`src/rtl/riscv_pkg.sv`:
```
// Shared fetch-stage types and constants.
//   INSTR_BYTES      : bytes per instruction word (PC stride)
//   XLEN             : instruction/address width carried in fetch entries
//   DEFAULT_RESET_PC : default PC after reset
//   fetch_state_t    : RUN (fetching) / HALT (stopped after a misaligned redirect)
//   fetch_entry_t    : one buffered fetch, instruction word plus its PC
package riscv_pkg;

  localparam int unsigned INSTR_BYTES = 4;
  localparam int unsigned XLEN        = 32;
  localparam logic [XLEN-1:0] DEFAULT_RESET_PC = 32'h0000_0000;

  typedef enum logic {
    RUN  = 1'b0,
    HALT = 1'b1
  } fetch_state_t;

  typedef struct packed {
    logic [XLEN-1:0] instruction;
    logic [XLEN-1:0] pc;
  } fetch_entry_t;

endpackage

```
`src/rtl/fetch_fifo.sv`:
```
// Synchronous FIFO of fetch entries.
//   clk, rst : clock and synchronous active-high reset
//   push     : enqueue din (accepted when not full, or when full and popping)
//   pop      : dequeue the head entry (ignored when empty)
//   flush    : discard all entries; wins over push and pop
//   din      : entry to enqueue
//   head     : entry at the FIFO head (zero after reset)
//   count    : number of valid entries
//   full     : count == DEPTH
//   empty    : count == 0
module fetch_fifo
  import riscv_pkg::*;
#(
  parameter int unsigned DEPTH = 2
) (
  input  logic                       clk,
  input  logic                       rst,
  input  logic                       push,
  input  logic                       pop,
  input  logic                       flush,
  input  fetch_entry_t               din,
  output fetch_entry_t               head,
  output logic [$clog2(DEPTH+1)-1:0] count,
  output logic                       full,
  output logic                       empty
);

  localparam int unsigned PTR_W = $clog2(DEPTH);
  localparam int unsigned CNT_W = $clog2(DEPTH+1);

  fetch_entry_t     mem_q [DEPTH];
  fetch_entry_t     mem_d [DEPTH];
  logic [PTR_W-1:0] rd_ptr_q, rd_ptr_d;
  logic [PTR_W-1:0] wr_ptr_q, wr_ptr_d;
  logic [CNT_W-1:0] count_q, count_d;
  logic             do_push, do_pop;

  assign full  = (count_q == CNT_W'(DEPTH));
  assign empty = (count_q == '0);
  assign count = count_q;
  assign head  = mem_q[rd_ptr_q];

  assign do_pop  = pop & ~empty;
  assign do_push = push & (~full | do_pop);

  // DEPTH is a power of two, so pointers wrap at DEPTH by natural overflow.
  always_comb begin
    mem_d    = mem_q;
    rd_ptr_d = rd_ptr_q;
    wr_ptr_d = wr_ptr_q;
    count_d  = count_q;
    if (flush) begin
      rd_ptr_d = '0;
      wr_ptr_d = '0;
      count_d  = '0;
    end else begin
      if (do_push) begin
        mem_d[wr_ptr_q] = din;
        wr_ptr_d        = wr_ptr_q + PTR_W'(1);
      end
      if (do_pop) begin
        rd_ptr_d = rd_ptr_q + PTR_W'(1);
      end
      if (do_push && !do_pop) begin
        count_d = count_q + CNT_W'(1);
      end else if (do_pop && !do_push) begin
        count_d = count_q - CNT_W'(1);
      end
    end
  end

  always_ff @(posedge clk) begin
    if (rst) begin
      mem_q    <= '{default: '0};
      rd_ptr_q <= '0;
      wr_ptr_q <= '0;
      count_q  <= '0;
    end else begin
      mem_q    <= mem_d;
      rd_ptr_q <= rd_ptr_d;
      wr_ptr_q <= wr_ptr_d;
      count_q  <= count_d;
    end
  end

endmodule

```
`src/rtl/instruction_fetch.sv`:
```
// Instruction fetch initiator.
// Holds the PC, issues sequential word-aligned reads to the instruction
// memory, buffers each returned word with its PC and hands it to decode.
//   clk, rst          : clock and synchronous active-high reset
//   imem_addr         : byte address to instruction memory (the PC register)
//   imem_instruction  : combinational read data for imem_addr
//   redirect_valid/pc : load a new PC; flushes all buffered entries
//   out_valid/ready   : decode handshake; a transfer happens on a rising edge
//                       where out_valid and out_ready are both high and
//                       redirect_valid is low. out_instruction/out_pc hold
//                       steady while out_valid is high and out_ready is low.
//   out_instruction   : instruction at the buffer head
//   out_pc            : PC of the buffer head
//   misaligned_error  : sticky; set by a redirect target with bits [1:0] != 0
module instruction_fetch
  import riscv_pkg::*;
#(
  parameter int unsigned ADDR_WIDTH        = 8,
  parameter int unsigned INSTRUCTION_WIDTH = 32,
  parameter logic [31:0] RESET_PC          = DEFAULT_RESET_PC,
  parameter int unsigned FIFO_DEPTH        = 2
) (
  input  logic                         clk,
  input  logic                         rst,
  output logic [INSTRUCTION_WIDTH-1:0] imem_addr,
  input  logic [INSTRUCTION_WIDTH-1:0] imem_instruction,
  input  logic                         redirect_valid,
  input  logic [INSTRUCTION_WIDTH-1:0] redirect_pc,
  output logic                         out_valid,
  input  logic                         out_ready,
  output logic [INSTRUCTION_WIDTH-1:0] out_instruction,
  output logic [INSTRUCTION_WIDTH-1:0] out_pc,
  output logic                         misaligned_error
);

  localparam int unsigned CNT_W = $clog2(FIFO_DEPTH+1);

  // Parameter sanity, caught at elaboration.
  if (INSTRUCTION_WIDTH != XLEN) begin : g_bad_width
    $error("INSTRUCTION_WIDTH must equal riscv_pkg::XLEN");
  end
  if (ADDR_WIDTH < 3 || ADDR_WIDTH > INSTRUCTION_WIDTH) begin : g_bad_addr_width
    $error("ADDR_WIDTH out of range");
  end
  if (RESET_PC[1:0] != 2'b00) begin : g_bad_reset_pc
    $error("RESET_PC must be 4-byte aligned");
  end
  if (FIFO_DEPTH < 2 || (FIFO_DEPTH & (FIFO_DEPTH - 1)) != 0) begin : g_bad_depth
    $error("FIFO_DEPTH must be a power of two >= 2");
  end

  fetch_state_t                 state_q, state_d;
  logic [INSTRUCTION_WIDTH-1:0] pc_q, pc_d;
  logic                         err_q, err_d;

  fetch_entry_t     wr_entry;
  fetch_entry_t     head;
  logic [CNT_W-1:0] count;
  logic             full, empty;
  logic             unused_full;
  logic             push, pop;

  assign unused_full = full;

  assign imem_addr        = pc_q;
  assign out_valid        = ~empty;
  assign out_instruction  = head.instruction;
  assign out_pc           = head.pc;
  assign misaligned_error = err_q;

  assign pop  = out_valid & out_ready;
  // A redirect blocks the push so the flush cannot race a new entry in.
  assign push = (state_q == RUN) & ~redirect_valid &
                ((count < CNT_W'(FIFO_DEPTH)) | pop);

  assign wr_entry.instruction = imem_instruction;
  assign wr_entry.pc          = pc_q;

  always_comb begin
    state_d = state_q;
    pc_d    = pc_q;
    err_d   = err_q;
    if (redirect_valid) begin
      if (redirect_pc[1:0] != 2'b00) begin
        err_d   = 1'b1;
        state_d = HALT;
      end else begin
        pc_d    = redirect_pc;
        state_d = RUN;
      end
    end else if (push) begin
      pc_d = pc_q + INSTRUCTION_WIDTH'(INSTR_BYTES);
    end
  end

  always_ff @(posedge clk) begin
    if (rst) begin
      state_q <= RUN;
      pc_q    <= RESET_PC;
      err_q   <= 1'b0;
    end else begin
      state_q <= state_d;
      pc_q    <= pc_d;
      err_q   <= err_d;
    end
  end

  fetch_fifo #(
    .DEPTH (FIFO_DEPTH)
  ) u_fifo (
    .clk   (clk),
    .rst   (rst),
    .push  (push),
    .pop   (pop),
    .flush (redirect_valid),
    .din   (wr_entry),
    .head  (head),
    .count (count),
    .full  (full),
    .empty (empty)
  );

endmodule

```
`config.mk`:
```
export PLATFORM = asap7
export DESIGN_NAME = instruction_fetch
export DESIGN_NICKNAME = d
export VERILOG_FILES = /design/src/rtl/riscv_pkg.sv /design/src/rtl/fetch_fifo.sv /design/src/rtl/instruction_fetch.sv
export SDC_FILE = /design/constraint.sdc
export NUM_CORES = 1
export LEC_CHECK = 0
export ABC_AREA = 1
export BUFFER_PORTS_ARGS = -buffer_cell BUFx2_ASAP7_75t_R
export CAP_MARGIN = 20
export CORE_MARGIN = 0.5
export CORE_UTILIZATION = 53
export CORNER = TC
export CTS_BUF_LIST = BUFx4_ASAP7_75t_R
export DETAILED_ROUTE_END_ITERATION = 10
export PLACE_DENSITY_LB_ADDON = 0.12
export SKIP_LAST_GASP = 1
export SYNTH_ARGS = -nofsm -noshare
export SYNTH_HDL_FRONTEND = slang
export SYNTH_SLANG_ARGS = --single-unit
export TNS_END_PERCENT = 30
```
`constraint.sdc`:
```
# times in ps, capacitances in fF
create_clock -name clk -period 280 [get_ports clk]
set_clock_uncertainty 20 [all_clocks]
set_input_delay 0 -clock clk [delete_from_list [all_inputs] [get_ports clk]]
set_output_delay 0 -clock clk [all_outputs]
set_load 1 [all_outputs]
```
`asap7_excerpts/config.mk`:
```
# Some lines of asap7/config.mk
# A value set with ?= is a default, which the design's own settings replace.
export DONT_USE_CELLS          = *x1p*_ASAP7* *xp*_ASAP7*
export DONT_USE_CELLS          += SDF* ICG*
export IO_PLACER_H             ?= M4
export IO_PLACER_V             ?= M5
export PLACE_DENSITY ?= 0.60
export MIN_ROUTING_LAYER       ?= M2
export MIN_CLK_ROUTING_LAYER   ?= M4
export MAX_ROUTING_LAYER       ?= M7
```
`asap7_excerpts/tech.lef`:
```
# Some lines of asap7/lef/asap7_tech_1x_201209.lef
LAYER M2
  TYPE ROUTING ;
  DIRECTION HORIZONTAL ;
  WIDTH 0.018 ;
  PITCH 0.045 0.036 ;
END M2
LAYER M3
  TYPE ROUTING ;
  DIRECTION VERTICAL ;
  PITCH 0.036 ;
  WIDTH 0.018 ;
END M3
LAYER M4
  TYPE ROUTING ;
  DIRECTION HORIZONTAL ;
  PITCH 0.048 ;
  WIDTH 0.024 ;
END M4
LAYER M5
  TYPE ROUTING ;
  DIRECTION VERTICAL ;
  PITCH 0.048 ;
  WIDTH 0.024 ;
END M5
LAYER M6
  TYPE ROUTING ;
  DIRECTION HORIZONTAL ;
  PITCH 0.064 ;
  WIDTH 0.032 ;
END M6
LAYER M7
  TYPE ROUTING ;
  DIRECTION VERTICAL ;
  PITCH 0.064 ;
  WIDTH 0.032 ;
  TYPE ROUTING ;
  DIRECTION VERTICAL ;
END M7
# Some lines of asap7/lef/asap7sc7p5t_28_R_1x_220121a.lef
SITE asap7sc7p5t
  CLASS CORE ;
  SIZE 0.054 BY 0.270 ;
END asap7sc7p5t
```
`asap7_excerpts/setRC.tcl`:
```
# Some lines of asap7/setRC.tcl
# kohm/um and fF/um, for estimates until the routed wires are extracted.
set_layer_rc -layer M2 -resistance 4.62311E-02 -capacitance 1.84542E-01
set_layer_rc -layer M3 -resistance 3.63251E-02 -capacitance 1.53955E-01
set_layer_rc -layer M4 -resistance 2.03083E-02 -capacitance 1.89434E-01
set_layer_rc -layer M5 -resistance 1.93005E-02 -capacitance 1.71593E-01
set_layer_rc -layer M6 -resistance 1.18619E-02 -capacitance 1.76146E-01
set_layer_rc -layer M7 -resistance 1.25311E-02 -capacitance 1.47030E-01
set_wire_rc -signal -resistance 3.23151E-02 -capacitance 1.73323E-01
set_wire_rc -clock -resistance 5.13971E-02 -capacitance 1.44549E-01
```
`asap7_excerpts/cells.lib`:
```
/* Parts of the Liberty data used for synthesis and timing (excerpt, values as in the source). It
   holds, for a selection of cell families, the type with the most instances after synthesis of run
   1. It also covers part of the worst setup path after layout of run 1. Some of that path's arcs
   have their delay table, in full. Where several tables fit an arc's edges, the slowest sets its
   delay; tables that set no delay on this path are left out. All files have the units and
   conditions of the first. Other cells, attributes and tables are omitted. */
/* asap7/lib/NLDM/asap7sc7p5t_AO_RVT_TT_nldm_211120.lib.gz */
library (asap7sc7p5t_AO_RVT_TT_nldm_211120) {
  delay_model : table_lookup;
  capacitive_load_unit (1,ff);
  leakage_power_unit : "1pW";
  time_unit : "1ps";
  voltage_unit : "1V";
  nom_temperature : 25;
  nom_voltage : 0.7;
  operating_conditions (PVT_0P7V_25C) {
    process : 1;
    temperature : 25;
    voltage : 0.7;
  }
  lu_table_template (delay_template_7x7_x1) {
    variable_1 : input_net_transition;
    variable_2 : total_output_net_capacitance;
  }
  cell (AO21x1_ASAP7_75t_R) {
    area : 0.08748;
    leakage_power () {
      value : 121.333;
    }
    pin (Y) {
      direction : output;
      function : "(A1 * A2) + (B)";
      timing () {
        related_pin : "B";
        timing_sense : positive_unate;
        timing_type : combinational;
        when : "(!A1 * A2)";
        cell_fall (delay_template_7x7_x1) {
          index_1 ("5, 10, 20, 40, 80, 160, 320");
          index_2 ("0.72, 1.44, 2.88, 5.76, 11.52, 23.04, 46.08");
          values ( \
            "20.81, 23.8612, 29.1279, 38.7999, 57.5879, 94.9455, 169.559", \
            "22.0584, 25.1099, 30.3734, 40.0511, 58.8442, 96.2096, 170.819", \
            "24.6174, 27.6486, 32.9208, 42.6057, 61.4042, 98.7667, 173.379", \
            "28.9417, 32.0751, 37.433, 47.1668, 65.987, 103.329, 177.942", \
            "35.149, 38.4277, 43.9538, 53.8348, 72.8262, 110.203, 184.794", \
            "44.1108, 47.6239, 53.3742, 63.4855, 82.4563, 120.003, 194.66", \
            "57.3373, 61.3034, 67.5283, 77.9373, 96.9572, 134.506, 209.271" \
          );
        }
      }
    }
    pin (A1) {
      direction : input;
      capacitance : 0.556025;
    }
    pin (A2) {
      direction : input;
      capacitance : 0.57002;
    }
    pin (B) {
      direction : input;
      capacitance : 0.570737;
    }
  }
}
/* asap7/lib/NLDM/asap7sc7p5t_INVBUF_RVT_TT_nldm_220122.lib.gz */
library (asap7sc7p5t_INVBUF_RVT_TT_nldm_211120) {
  cell (INVx1_ASAP7_75t_R) {
    area : 0.04374;
    leakage_power () {
      value : 51.1588;
    }
    pin (Y) {
      direction : output;
      function : "!A";
    }
    pin (A) {
      direction : input;
      capacitance : 0.619928;
    }
  }
}
/* asap7/lib/NLDM/asap7sc7p5t_SEQ_RVT_TT_nldm_220123.lib */
library (asap7sc7p5t_SEQ_RVT_TT_nldm_220123) {
  lu_table_template (delay_template_7x7) {
    variable_1 : input_net_transition;
    variable_2 : total_output_net_capacitance;
  }
  cell (DFFHQNx1_ASAP7_75t_R) {
    area : 0.2916;
    leakage_power () {
      value : 229.737;
    }
    pin (QN) {
      direction : output;
      function : "IQN";
    }
    pin (CLK) {
      direction : input;
      capacitance : 0.474736;
    }
    pin (D) {
      direction : input;
      capacitance : 0.558822;
    }
    ff (IQN,IQNN) {
      clocked_on : "CLK";
      next_state : "!D";
    }
  }
  cell (DFFHQNx3_ASAP7_75t_R) {
    area : 0.32076;
    pin (QN) {
      direction : output;
      function : "IQN";
      timing () {
        related_pin : "CLK";
        timing_sense : non_unate;
        timing_type : rising_edge;
        cell_rise (delay_template_7x7) {
          index_1 ("5, 10, 20, 40, 80, 160, 320");
          index_2 ("1.44, 2.88, 5.76, 11.52, 23.04, 46.08, 92.16");
          values ( \
            "59.8873, 64.6211, 72.0608, 83.813, 102.508, 135.137, 196.865", \
            "61.6532, 66.4006, 73.8326, 85.5842, 104.279, 136.909, 198.635", \
            "64.8877, 69.6204, 77.0679, 88.8184, 107.512, 140.142, 201.869", \
            "70.3341, 75.0656, 82.5068, 94.2572, 112.953, 145.583, 207.311", \
            "77.8996, 82.6505, 90.0992, 101.849, 120.545, 153.174, 214.9", \
            "88.1028, 92.8398, 100.285, 112.042, 130.728, 163.322, 225.102", \
            "101.529, 106.282, 113.71, 125.479, 144.177, 176.794, 238.524" \
          );
        }
      }
    }
    pin (CLK) {
      direction : input;
      capacitance : 0.475262;
    }
    pin (D) {
      direction : input;
      capacitance : 0.55868;
    }
    ff (IQN,IQNN) {
      clocked_on : "CLK";
      next_state : "!D";
    }
  }
}
```
# --- Word-level counts from Yosys, hierarchy flattened ---
# Cells that the tools add are included.
op_classes:
  bitwise: 13
  n_addsub: 5
  eq_ne: 2
  n_reduce_logical: 13
  n_mux: 12
  order_cmp: 4
ops:
  columns: ["operator", "n"]
  rows:
  - ["$mux 64", 4]
  - ["$bwmux 128", 1]
  - ["$mux 32", 3]
  - ["$demux 64 s1", 1]
  - ["$add 32x3->32 const B", 1]
  - ["$reduce_and 2->1", 3]
  - ["$reduce_bool 2->1", 3]
  - ["$and 1x1->1", 5]
  - ["$ge 2x2->1 const B", 2]
  - ["$mux 2", 2]
  - ["$not 1->1", 4]
  - ["$not 1->2", 2]
  - ["$logic_and 1x1->1", 3]
  - ["$add 1x1->1 const B", 2]
  - ["$add 2x1->2 const B", 1]
  - ["$eq 2x2->1 const B", 1]
  - ["$logic_not 1->1", 2]
  - ["$logic_not 2->1", 1]
  - ["$lt 2x1->1 const B", 1]
  - ["$lt 2x2->1 const B", 1]
  - ["$ne 2x2->1 const B", 1]
  - ["$or 1x1->1", 2]
  - ["$reduce_or 2->1", 1]
  - ["$sub 2x1->2 const B", 1]
  - ["$mux 1", 1]
word_totals:
  regBits: 166
  word_cells: 59
  out_inout_bits: 98
  in_bits: 68

# --- Logic depth before layout (Yosys ltp) ---
# Gate-level depths: netlist of run 1.
logic_depth:
  ltp_word: 10
  depth_mapped: 11
  ltp_nobuf: 10

# --- By module ---
# From an unflattened synthesis of run 1, not the netlist that was laid out.
hier_totals:
  cells_unflattened: 1276
  hier_area_um2: 150.582
modules_own_cells:
  columns: ["mod", "n_inst", "seq_area_each_um2", "area_per_inst_um2", "cells_each"]
  rows:
  - ["fetch_fifo", 1, 38.491, 108.636, 890]
  - ["instruction_fetch", 1, 9.914, 41.947, 386]

# --- Worst setup path after synthesis of run 1 ---
# Ideal clock, no wire load.
synth_timing:
  kind: "reg2reg"
  from: "reg pc_q[3] (netlist: imem_addr[3])"
  to: "reg pc_q[20] (netlist: imem_addr[20])"
  period_less_slack_ps: 277.7
  required_time_ps: 238.5
  path_slack_ps: 2.3
  arrival_time_ps: 236.2
  setup_time_ps: 21.5
  path_buffers: 0
  stages_incl_launch_ff: 11
  cell_sequence: "DFFHQNx1 NOR2x2 NAND2x1 NOR2x1 NAND2x1 INVx1 NAND2x1 INVx1 OAI21x1 NAND2x1 AOI21x1"
synth_via:
  elab_chain_cells: 3
synth_lines:
  columns: ["item", "line", "source"]
  rows:
  - ["start: declaration", "instruction_fetch.sv:53", "logic [INSTRUCTION_WIDTH-1:0] pc_q, pc_d;"]
  - ["start signal: assignment", "instruction_fetch.sv:103", "pc_q <= pc_d;"]
  - ["$add 32x3->32", "instruction_fetch.sv:92", "pc_d = pc_q + INSTRUCTION_WIDTH'(INSTR_BYTES);"]
  - ["$mux 32", "instruction_fetch.sv:91", "end else if (push) begin"]
  - ["$mux 32", "instruction_fetch.sv:83", "if (redirect_valid) begin"]
# Every way passes these cells. The select of a mux whose other input is x is not followed.
# A chain may end at the register's enable or synchronous reset.

# --- Worst setup path after layout of run 1 ---
layout_timing:
  from: "reg u_fifo.rd_ptr_q"
  to: "out out_pc[7]"
layout_via:
  elab_chain_cells: 4
layout_lines:
  columns: ["item", "line", "source"]
  rows:
  - ["start: declaration", "fetch_fifo.sv:33", "logic [PTR_W-1:0] rd_ptr_q, rd_ptr_d;"]
  - ["start signal: assignment", "fetch_fifo.sv:80", "rd_ptr_q <= rd_ptr_d;"]
  - ["$not 1->2 (implied by the code)", "fetch_fifo.sv:41", "assign head = mem_q[rd_ptr_q];"]
  - ["$mux 64 (implied by the code) (3 in a row)", "fetch_fifo.sv:41", null]
  - ["end: declaration", "instruction_fetch.sv:32", "output logic [INSTRUCTION_WIDTH-1:0] out_pc,"]
# Every way passes these cells. The select of a mux whose other input is x is not followed.

# --- The excerpt's cells in the synthesized netlist of run 1 ---
synth_cell_usage:
  columns: ["cell", "n", "total_area_um2"]
  rows:
  - ["DFFHQNx1", 166, 48.406]
  - ["INVx1", 147, 6.430]
  - ["AO21x1", 146, 12.772]
  - ["types not in the excerpt (27)", 615, 61.644]
  - ["all cells", 1074, 129.252]

# --- Worst setup path after layout of run 1, arc by arc ---
# With extracted wires. A load is pins plus wire; the timer also models wire resistance, so a delay can differ from the table's value at that load.
layout_path_start:
  kind: "reg2out"
  launch_clock_arrival_ps: 75.8
layout_path_arcs:
  columns: ["cell", "pins", "edges", "wire_delay_in_ps", "in_slew_ps", "output_load_fF", "arc_delay_ps"]
  rows:
  - ["DFFHQNx3", "CLK -> QN", "rise -> rise", 0.0, 27.0, 1.94, 68.4]
  - ["BUFx3", "A -> Y", "rise -> rise", 0.1, 24.6, 2.51, 23.3]
  - ["BUFx16f", "A -> Y", "rise -> rise", 0.2, 12.2, 41.16, 26.1]
  - ["NOR2x1", "A -> Y", "rise -> fall", 13.2, 52.7, 0.80, 20.6]
  - ["AO21x1", "B -> Y", "fall -> fall", 0.1, 20.0, 0.65, 24.3]
  - ["BUFx2", "A -> Y", "fall -> fall", 0.1, 10.3, 1.31, 20.0]
layout_path_end:
  arrival_time_ps: 272.3
  required_time_ps: 260.0
  path_slack_ps: -12.3

==> summary.txt, run 1 <==
Floorplanning
  – Initial Utilization: 54.0%
  – Row count: 57
  – Chip height: 16.6 µm
  – # IOs: 166
  – DIE AREA: 276 µm²
  – Core region area: 239 µm²
  – Die W: 16.6 µm

Critical path
  – CP delay by family, top: buffers and inverters
  – Crit-path max cell delay: 68 ps
  – CP Buf/Inv Count: 3
  – Crit Path Max Fanout: 43
  – Critical path class: register to output pin
  – CP Data Required Time: 260 ps
  – CP endpoint kind: output pin
  – Worst Path Arrival: 272 ps
  – Crit start category: register
  – Crit-path cells: BUFx3, BUFx16f, NOR2x1, AO21x1, BUFx2
  – Stages on worst setup path: 5
  – Cells on worst reg2reg path: 10
  – R2R Setup Slk: -6 ps
  – Slowest CP cell: DFFHQNx3

STA
  – FMAX: 3.42 GHz
  – Hold WS: 3.72 ps
  – Final worst slack: -12.3 ps
  – Slew margin rel.: 53.6%
  – Final hold violation count: 0
  – Max-slew violations: 0
  – RSZ-0062 raised after global routing: yes
  – Slew @ Worst Pin: 148 ps
  – Period utilization: 104%
  – Crit path time final: 292 ps
  – Setup violators final: 69

Yosys
  – Ys Warns: 1
  – Main combinational cell family by area after synthesis: compound AO/OA/AOI/OAI gates
  – Mapped Nets: 1142
  – Async SR Flop Fraction: 0%
  – Complex-gate fraction of the synthesized area: 29.6%
  – Xor and xnor area share after synthesis: 0.496%
  – Simple-Gate Fraction of Synth Area: 21.2%
  – Area contributors post-synth: DFFHQNx1 (37%), AO21x1 (9.9%), NAND2x1 (9.2%)
  – Synth Cell Area: 129 µm²
  – Distinct cell type count after synthesis: 30
  – Synth Instances: 1074
  – Area leader, netlist: DFFHQNx1
  – Flops & latches, synth: 166
  – Most used flip-flop cell after synthesis: DFFHQNx1
  – Synth Area per Inst: 0.120 µm²
  – Synthesized-area fraction occupied by adder cells: 0%
  – Register area share after synthesis: 37.5%
  – Yosys top cell area share: 37.5%

Power and ir drop
  – Sequential share of power: 49.0%
  – Net switching power: 0.491 mW
  – LEAKAGE: 156 nW
  – Comb pwr share: 25.5%
  – Internal: 1.11 mW
  – Max rail drop VDD: 3840 µV
  – Switching share of power: 30.7%
  – Power per cell area: 9380 mW/mm²
  – Clock share of power: 25.4%

Detailed routing
  – Via density per instance: 6.43
  – Vias post-DR: 10700
  – DRC: 0
  – Antenna viol nets, final: 0
  – Final wirelength: 2.95 mm
  – DRT iter0 DRCs: 145
  – First-pass DRT Iterations: 4
  – Post-DR wirelength/cell: 1.77 µm

Placed design
  – GP Congestion: 0.540
  – Buffers added on ports: 165
  – Post-Place Cells: 1344
  – HPWL after detailed placement: 1.83 mm

Clock tree
  – Worst skew pair latency: 78 ps
  – CTS Buf Count: 17
  – # H-tree levels: 4
  – Maximum buffer depth of the clock tree: 2
  – TritonCTS clock tree: done
  – Worst-path clk slew: 28 ps
  – CTS sink cnt: 166
  – Root buf cell: BUFx4

Finish
  – Diode count: 0
  – Final #Nets: 1609
  – Share of cells above drive strength 1: 45.2%
  – # fillers: 1285
  – Area delta synth->final: 32.1%
  – Commonest non-fill, non-tap cell in the layout: BUFx2
  – FF+latch area: 48.4 µm²
  – Layout Cells excl Fill: 1667
  – Multi-input logic area: 66.4 µm²
  – Most frequent cells in the layout: BUFx2 (449), DFFHQNx1 (165), AO21x1 (146), INVx1 (145), NAND2x1 (136)

Global routing
  – Global route overflow: 0
  – First-pass GRT wire length: 4.75 mm
  – Largest net degree at the start of global routing: 48
  – Vias in the first global route: 10300
  – Total GRT Usage: 13.0%

Worst hold path
  – Worst Hold Path Cells: 8
  – Hold WC Path Type: input port to register

Run
  – Max_cap viols: 0

Status
  – Failing checks: negative setup slack
  – Status: complete, but fails checks
-- layout make-up --
type                       instances  share of cell area [%]
multi-input combinational        675                    38.9
clock inverter                    14                   0.982
inverter                         149                    3.89
sequential                       166                    28.4
clock buffer                      17                    1.02
tap                              114                    1.95
timing repair buffer             532                    25.0
-- Yosys cell counts (all sizes together), types with 4 or more instances --
master  number
DFFHQN     166
INV        149
AO21       146
NAND2      139
NOR2       120
AOI21       96
BUF         84
OA211       66
OA21        32
OAI21       24
AND2        23
AND3         9
NOR3         5
OR3          4
-- state kept, by name, indices dropped and copies added, names as in the netlist --
signal,flops
u_fifo.mem_q,128
imem_addr,32
u_fifo.count,2
misaligned_error,1
state_q,1
u_fifo.rd_ptr_q,1
u_fifo.wr_ptr_q,1
-- routing by layer --
metal  up-vias  GRT usage (%)  wire, µm
M1        4393              -         -
M2        5707           28.8      1110
M3         520           28.4      1560
M4          96           2.97       224
M5           0           2.61        58
M6           0              0         0
M7           -              0         0
-- worst paths after layout --
check | from | to
worst max-delay path | u_fifo.rd_ptr_q | out_pc[7]
worst max register to register | imem_addr[12] | imem_addr[24]
worst min register to register | u_fifo.mem_q[16] | u_fifo.mem_q[16]
worst min-delay path | imem_instruction[30] | u_fifo.mem_q[62]
-- power groups by stage --
stage | clock network, mW | registers (mW) | logic, mW
final | 0.407 | 0.785 | 0.409
after detailed placement | 0 | 0.815 | 0.332
after global placement | 0 | 0.815 | 0.331
after global routing | 0.430 | 0.787 | 0.428
after CTS | 0.410 | 0.785 | 0.403
after floorplan | 0 | 0.812 | 0.254
-- through the flow --
step / worst slack (ps) / power [mW] / utilization, % / TNS (ps) / instance area (µm²)
CTS: -9.56 / 1.60 / 71.1 / -324 / 170
detailed placement: 4.72 / 1.15 / 60.4 / 0 / 145
finish: -12.3 / 1.60 / 71.4 / -311 / 171
global placement: 8.26 / 1.15 / 60.4 / 0 / 145
floorplan: 2.29 / 1.07 / - / 0 / 129
global route: -22.1 / 1.65 / 71.4 / -1250 / 171
-- worst register-to-register path: cells and delay by family, from the launching register on --
kind	cells	stage delay, ps
compound gates	3	38
buf+inv	2	43
flops	1	75
simple gates	5	104
-- cells by family after synthesis --
group           after synthesis
simple gates                304
xor+xnor                      4
buf+inv                     233
compound gates              367
flops                       166
-- repair_timing --
action                                  CTS  global route
hold buffers                            277             9
resized for setup                         7             1
endpoints found under the hold margin   166             7
gates cloned                              4             0
endpoints found under the setup margin   67           116
setup buffers                             2             0
No activity file was read; power rests on OpenSTA's default activity.
==> inputs of run 2 (changes only) <==
--- a/config.mk
+++ b/config.mk
@@ -9,13 +9,16 @@
 export BUFFER_PORTS_ARGS = -buffer_cell BUFx2_ASAP7_75t_R
 export CAP_MARGIN = 20
 export CORE_MARGIN = 0.5
-export CORE_UTILIZATION = 53
+export CORE_UTILIZATION = 54
 export CORNER = TC
 export CTS_BUF_LIST = BUFx4_ASAP7_75t_R
 export DETAILED_ROUTE_END_ITERATION = 10
 export PLACE_DENSITY_LB_ADDON = 0.12
+export RECOVER_POWER = 100
 export SKIP_LAST_GASP = 1
 export SYNTH_ARGS = -nofsm -noshare
 export SYNTH_HDL_FRONTEND = slang
+export SYNTH_HIERARCHICAL = 1
+export SYNTH_MINIMUM_KEEP_SIZE = 0
 export SYNTH_SLANG_ARGS = --single-unit
 export TNS_END_PERCENT = 30
==> summary.txt, run 2 <==
Yosys
  – Register area share after synthesis: 32.1% (-5.3 points)
  – Synth Cell Area: 151 µm² (+17%)
  – Top cells by count, synth: INVx1 (186), DFFHQNx1 (166), AOI21x1 (163)
  – Yosys top cell area share: 32.1% (-5.3 points)
  – Area contributors post-synth: DFFHQNx1 (32%), AOI21x1 (13%), AO21x1 (9.2%)
  – Synth Area per Inst: 0.118 µm² (-1.9%)
  – Ys Warns: 33 (+32)
  – Flops & latches, synth: 166 (unchanged)
  – Mapped Nets: 1344 (+18%)
  – Synth Instances: 1276 (+19%)
  – Most used flip-flop cell after synthesis: DFFHQNx1
  – Async SR Flop Fraction: 0% (unchanged)
  – Area leader, netlist: DFFHQNx1
  – Most common cell in the netlist: INVx1
  – Distinct cell type count after synthesis: 29 (-3.3%)

Global routing
  – Vias in the first global route: 12200 (+19%)
  – Total GRT Usage: 14.3% (+1.3 points)
  – First-pass GRT wire length: 5.88 mm (+24%)
  – Largest net degree at the start of global routing: 88 (+83%)
  – Global route overflow: 0 (unchanged)

Detailed routing
  – Final wirelength: 3.88 mm (+31%)
  – DRC: 0 (unchanged)
  – DR top layer: M5
  – Via density per instance: 6.77 (+5.4%)
  – Post-DR wirelength/cell: 2.03 µm (+15%)
  – First-pass DRT Iterations: 4 (unchanged)
  – Antenna viol nets, final: 0 (unchanged)
  – Vias post-DR: 12900 (+21%)
  – M4 wire len: 307 µm (+37%)
  – DRT iter0 DRCs: 185 (+28%)
  – M3 wire length: 2.10 mm (+35%)
  – Routed M2 length: 1.41 mm (+27%)

STA
  – Final worst slack: -42.2 ps (-29.9 ps)
  – Crit path time final: 322 ps (+29.9 ps)
  – Slew @ Worst Pin: 168 ps (+19.7 ps)
  – Slew margin rel.: 47.4% (-6.2 points)
  – Period utilization: 115% (+11 points)
  – FMAX: 3.10 GHz (-9.3%)
  – Final hold violation count: 0 (unchanged)
  – RSZ-0062 raised after global routing: yes
  – Setup violators final: 224 (+220%)
  – Setup TNS: -6451 ps (-6140 ps)
  – Max-slew violations: 0 (unchanged)

Power and ir drop
  – Max rail drop VDD: 5490 µV (+43%)
  – Power per cell area: 7730 mW/mm² (-18%)
  – Post-layout power: 1.57 mW (-1.9%)
  – LEAKAGE: 196 nW (+25%)

Critical path
  – R2R Setup Slk: -42 ps (-36 ps)
  – Crit Path Max Fanout: 13 (-70%)
  – CP endpoint kind: register
  – Worst Path Arrival: 374 ps (+102 ps)
  – Reg-to-reg endpoint: u_fifo/mem_q[109]
  – Critical path class: register to register
  – Cells on worst reg2reg path: 10 (unchanged)
  – Crit start category: register
  – CP Data Required Time: 332 ps (+72 ps)
  – FF-to-FF Start: u_fifo/count[0]

Worst hold path
  – Worst Hold Path Cells: 9 (+1)
  – Hold_sp: redirect_pc[31]
  – Worst Hold End: imem_addr[31]
  – Hold WC Path Type: input port to register

Finish
  – Area delta synth->final: 34.9%
  – Commonest non-fill, non-tap cell in the layout: BUFx2
  – Final #Nets: 1841 (+14%)
  – Most frequent cells in the layout: BUFx2 (447), INVx1 (182), DFFHQNx1 (164), AOI21x1 (163), AO21x1 (158)
  – Share of cells above drive strength 1: 39.1% (-6.1 points)
  – Diode count: 0 (unchanged)
  – Max reg flops: 128 (unchanged)
  – Register name with the most flops: u_fifo/mem_q
  – Share of the core filled with cells: 74.2% (+2.8 points)

Floorplanning
  – Die W: 17.7 µm (+6.5%)
  – Core region area: 274 µm² (+14%)
  – # IOs: 166 (unchanged)
  – Chip height: 17.7 µm (+6.5%)
  – Initial Utilization: 55.0% (+0.97 points)
  – DIE AREA: 313 µm² (+13%)
  – Row count: 61 (+7.0%)

Clock tree
  – Root buf cell: BUFx4
  – CTS sink cnt: 166 (unchanged)
  – Worst skew pair latency: 79 ps (about the same)
  – # H-tree levels: 4 (unchanged)
  – TritonCTS clock tree: done
  – Worst-path clk slew: 32 ps (+4 ps)
  – CTS Buf Count: 17 (unchanged)
  – Maximum buffer depth of the clock tree: 2 (unchanged)

Placed design
  – GP Congestion: 0.535 (-0.96%)
  – Buffers added on ports: 165 (unchanged)
  – HPWL after detailed placement: 2.20 mm (+20%)
  – Place WS: -39.7 ps (-44.4 ps)

Run
  – Max_cap viols: 0 (unchanged)

Status
  – Failing checks: negative setup slack
  – Status: complete, but fails checks
-- run 2: cell count changes after synthesis, moves of 64 or more --
| cell | delta |
|---|---|
| NAND3x1 | +70 |
| OA211x2 | -65 |
| AOI21x1 | +67 |
| OAI21x1 | +67 |
| NAND2x1 | -75 |
| OR3x1 | +64 |
-- run 2: worst max-delay path by stage --
| stage | end | startpoint | slack [ps] | cells after the start |
|---|---|---|---|---|
| 2_1_floorplan | u_fifo/mem_q[100] | u_fifo/count[0] | -81 | 11 |
| 3_3_place_gp | u_fifo/mem_q[97] | u_fifo/count[1] | -35 | 10 |
| 3_5_place_dp | u_fifo/mem_q[96] | u_fifo/count[1] | -40 | 10 |
| 4_1_cts | u_fifo/mem_q[104] | u_fifo/count[0] | -33 | 10 |
| 5_1_grt | u_fifo/mem_q[114] | u_fifo/count[1] | -50 | 11 |
| 6_report | u_fifo/mem_q[109] | u_fifo/count[0] | -42 | 10 |
-- run 2: kinds of logic (layout without fill, tap and decap cells) --
group | after synthesis | after routing | share of synthesized area, %
compound gates | 434 | 434 | 30.6
flops | 166 | 166 | 32.1
buf+inv | 291 | 800 | 10.8
xor+xnor | 7 | 7 | 0.746
simple gates | 378 | 378 | 25.7
-- run 2: stage by stage --
| step | hold WS [ps] | cells | area (µm²) |
|---|---|---|---|
| 2_1_floorplan | -13.6 | 1276 | 153 |
| 3_3_place_gp | 4.33 | 1542 | 168 |
| 3_5_place_dp | 5.12 | 1542 | 168 |
| 4_1_cts | 0.678 | 1885 | 196 |
| 5_1_grt | 1.19 | 1907 | 203 |
| 6_report | 4.81 | 1907 | 203 |
-- run 2: power breakdown --
part           internal [mW]  total (mW)  switching [mW]
sequential             0.727       0.741          0.0145
combinational          0.188       0.408           0.220
clock                  0.141       0.422           0.281
total                   1.06        1.57           0.515
-- run 2: timing repair --
action / CTS / global route
resized for setup: 22 / 87
setup endpoints to repair: 224 / 224
setup buffers: 4 / 10
pin swaps: 0 / 15
gates cloned: 2 / 15
hold buffers: 306 / 0
endpoints found under the hold margin: 166 / 0
-- run 2: routing by layer --
layer,global-route usage (%),vias to the layer above
M3,32.0,768
M5,2.67,0
M2,32.2,6906
M6,0,0
M1,-,5133
M4,2.35,111
M7,0,-
-- run 2: worst max-delay path, stage by stage (launching register included) --
cell and delay [ps]:
DFFHQNx1 59, AND2x4 26, OA21x2 23, OR3x1 40, INVx4 16, INVx3 9
AOI21x1 22, NAND2x2 20, BUFx3 38, OAI21x1 23, AOI21x1 14
-- run 2: layout make-up --
type	instances	area, µm²
clock inverters	13	1.85
multi-input cells	819	88.2
repair buffers	579	50.7
well taps	122	3.56
clock buffers	18	1.84
inverters	190	8.53
flip-flops and latches	166	48.5
fillers	1331	70.8
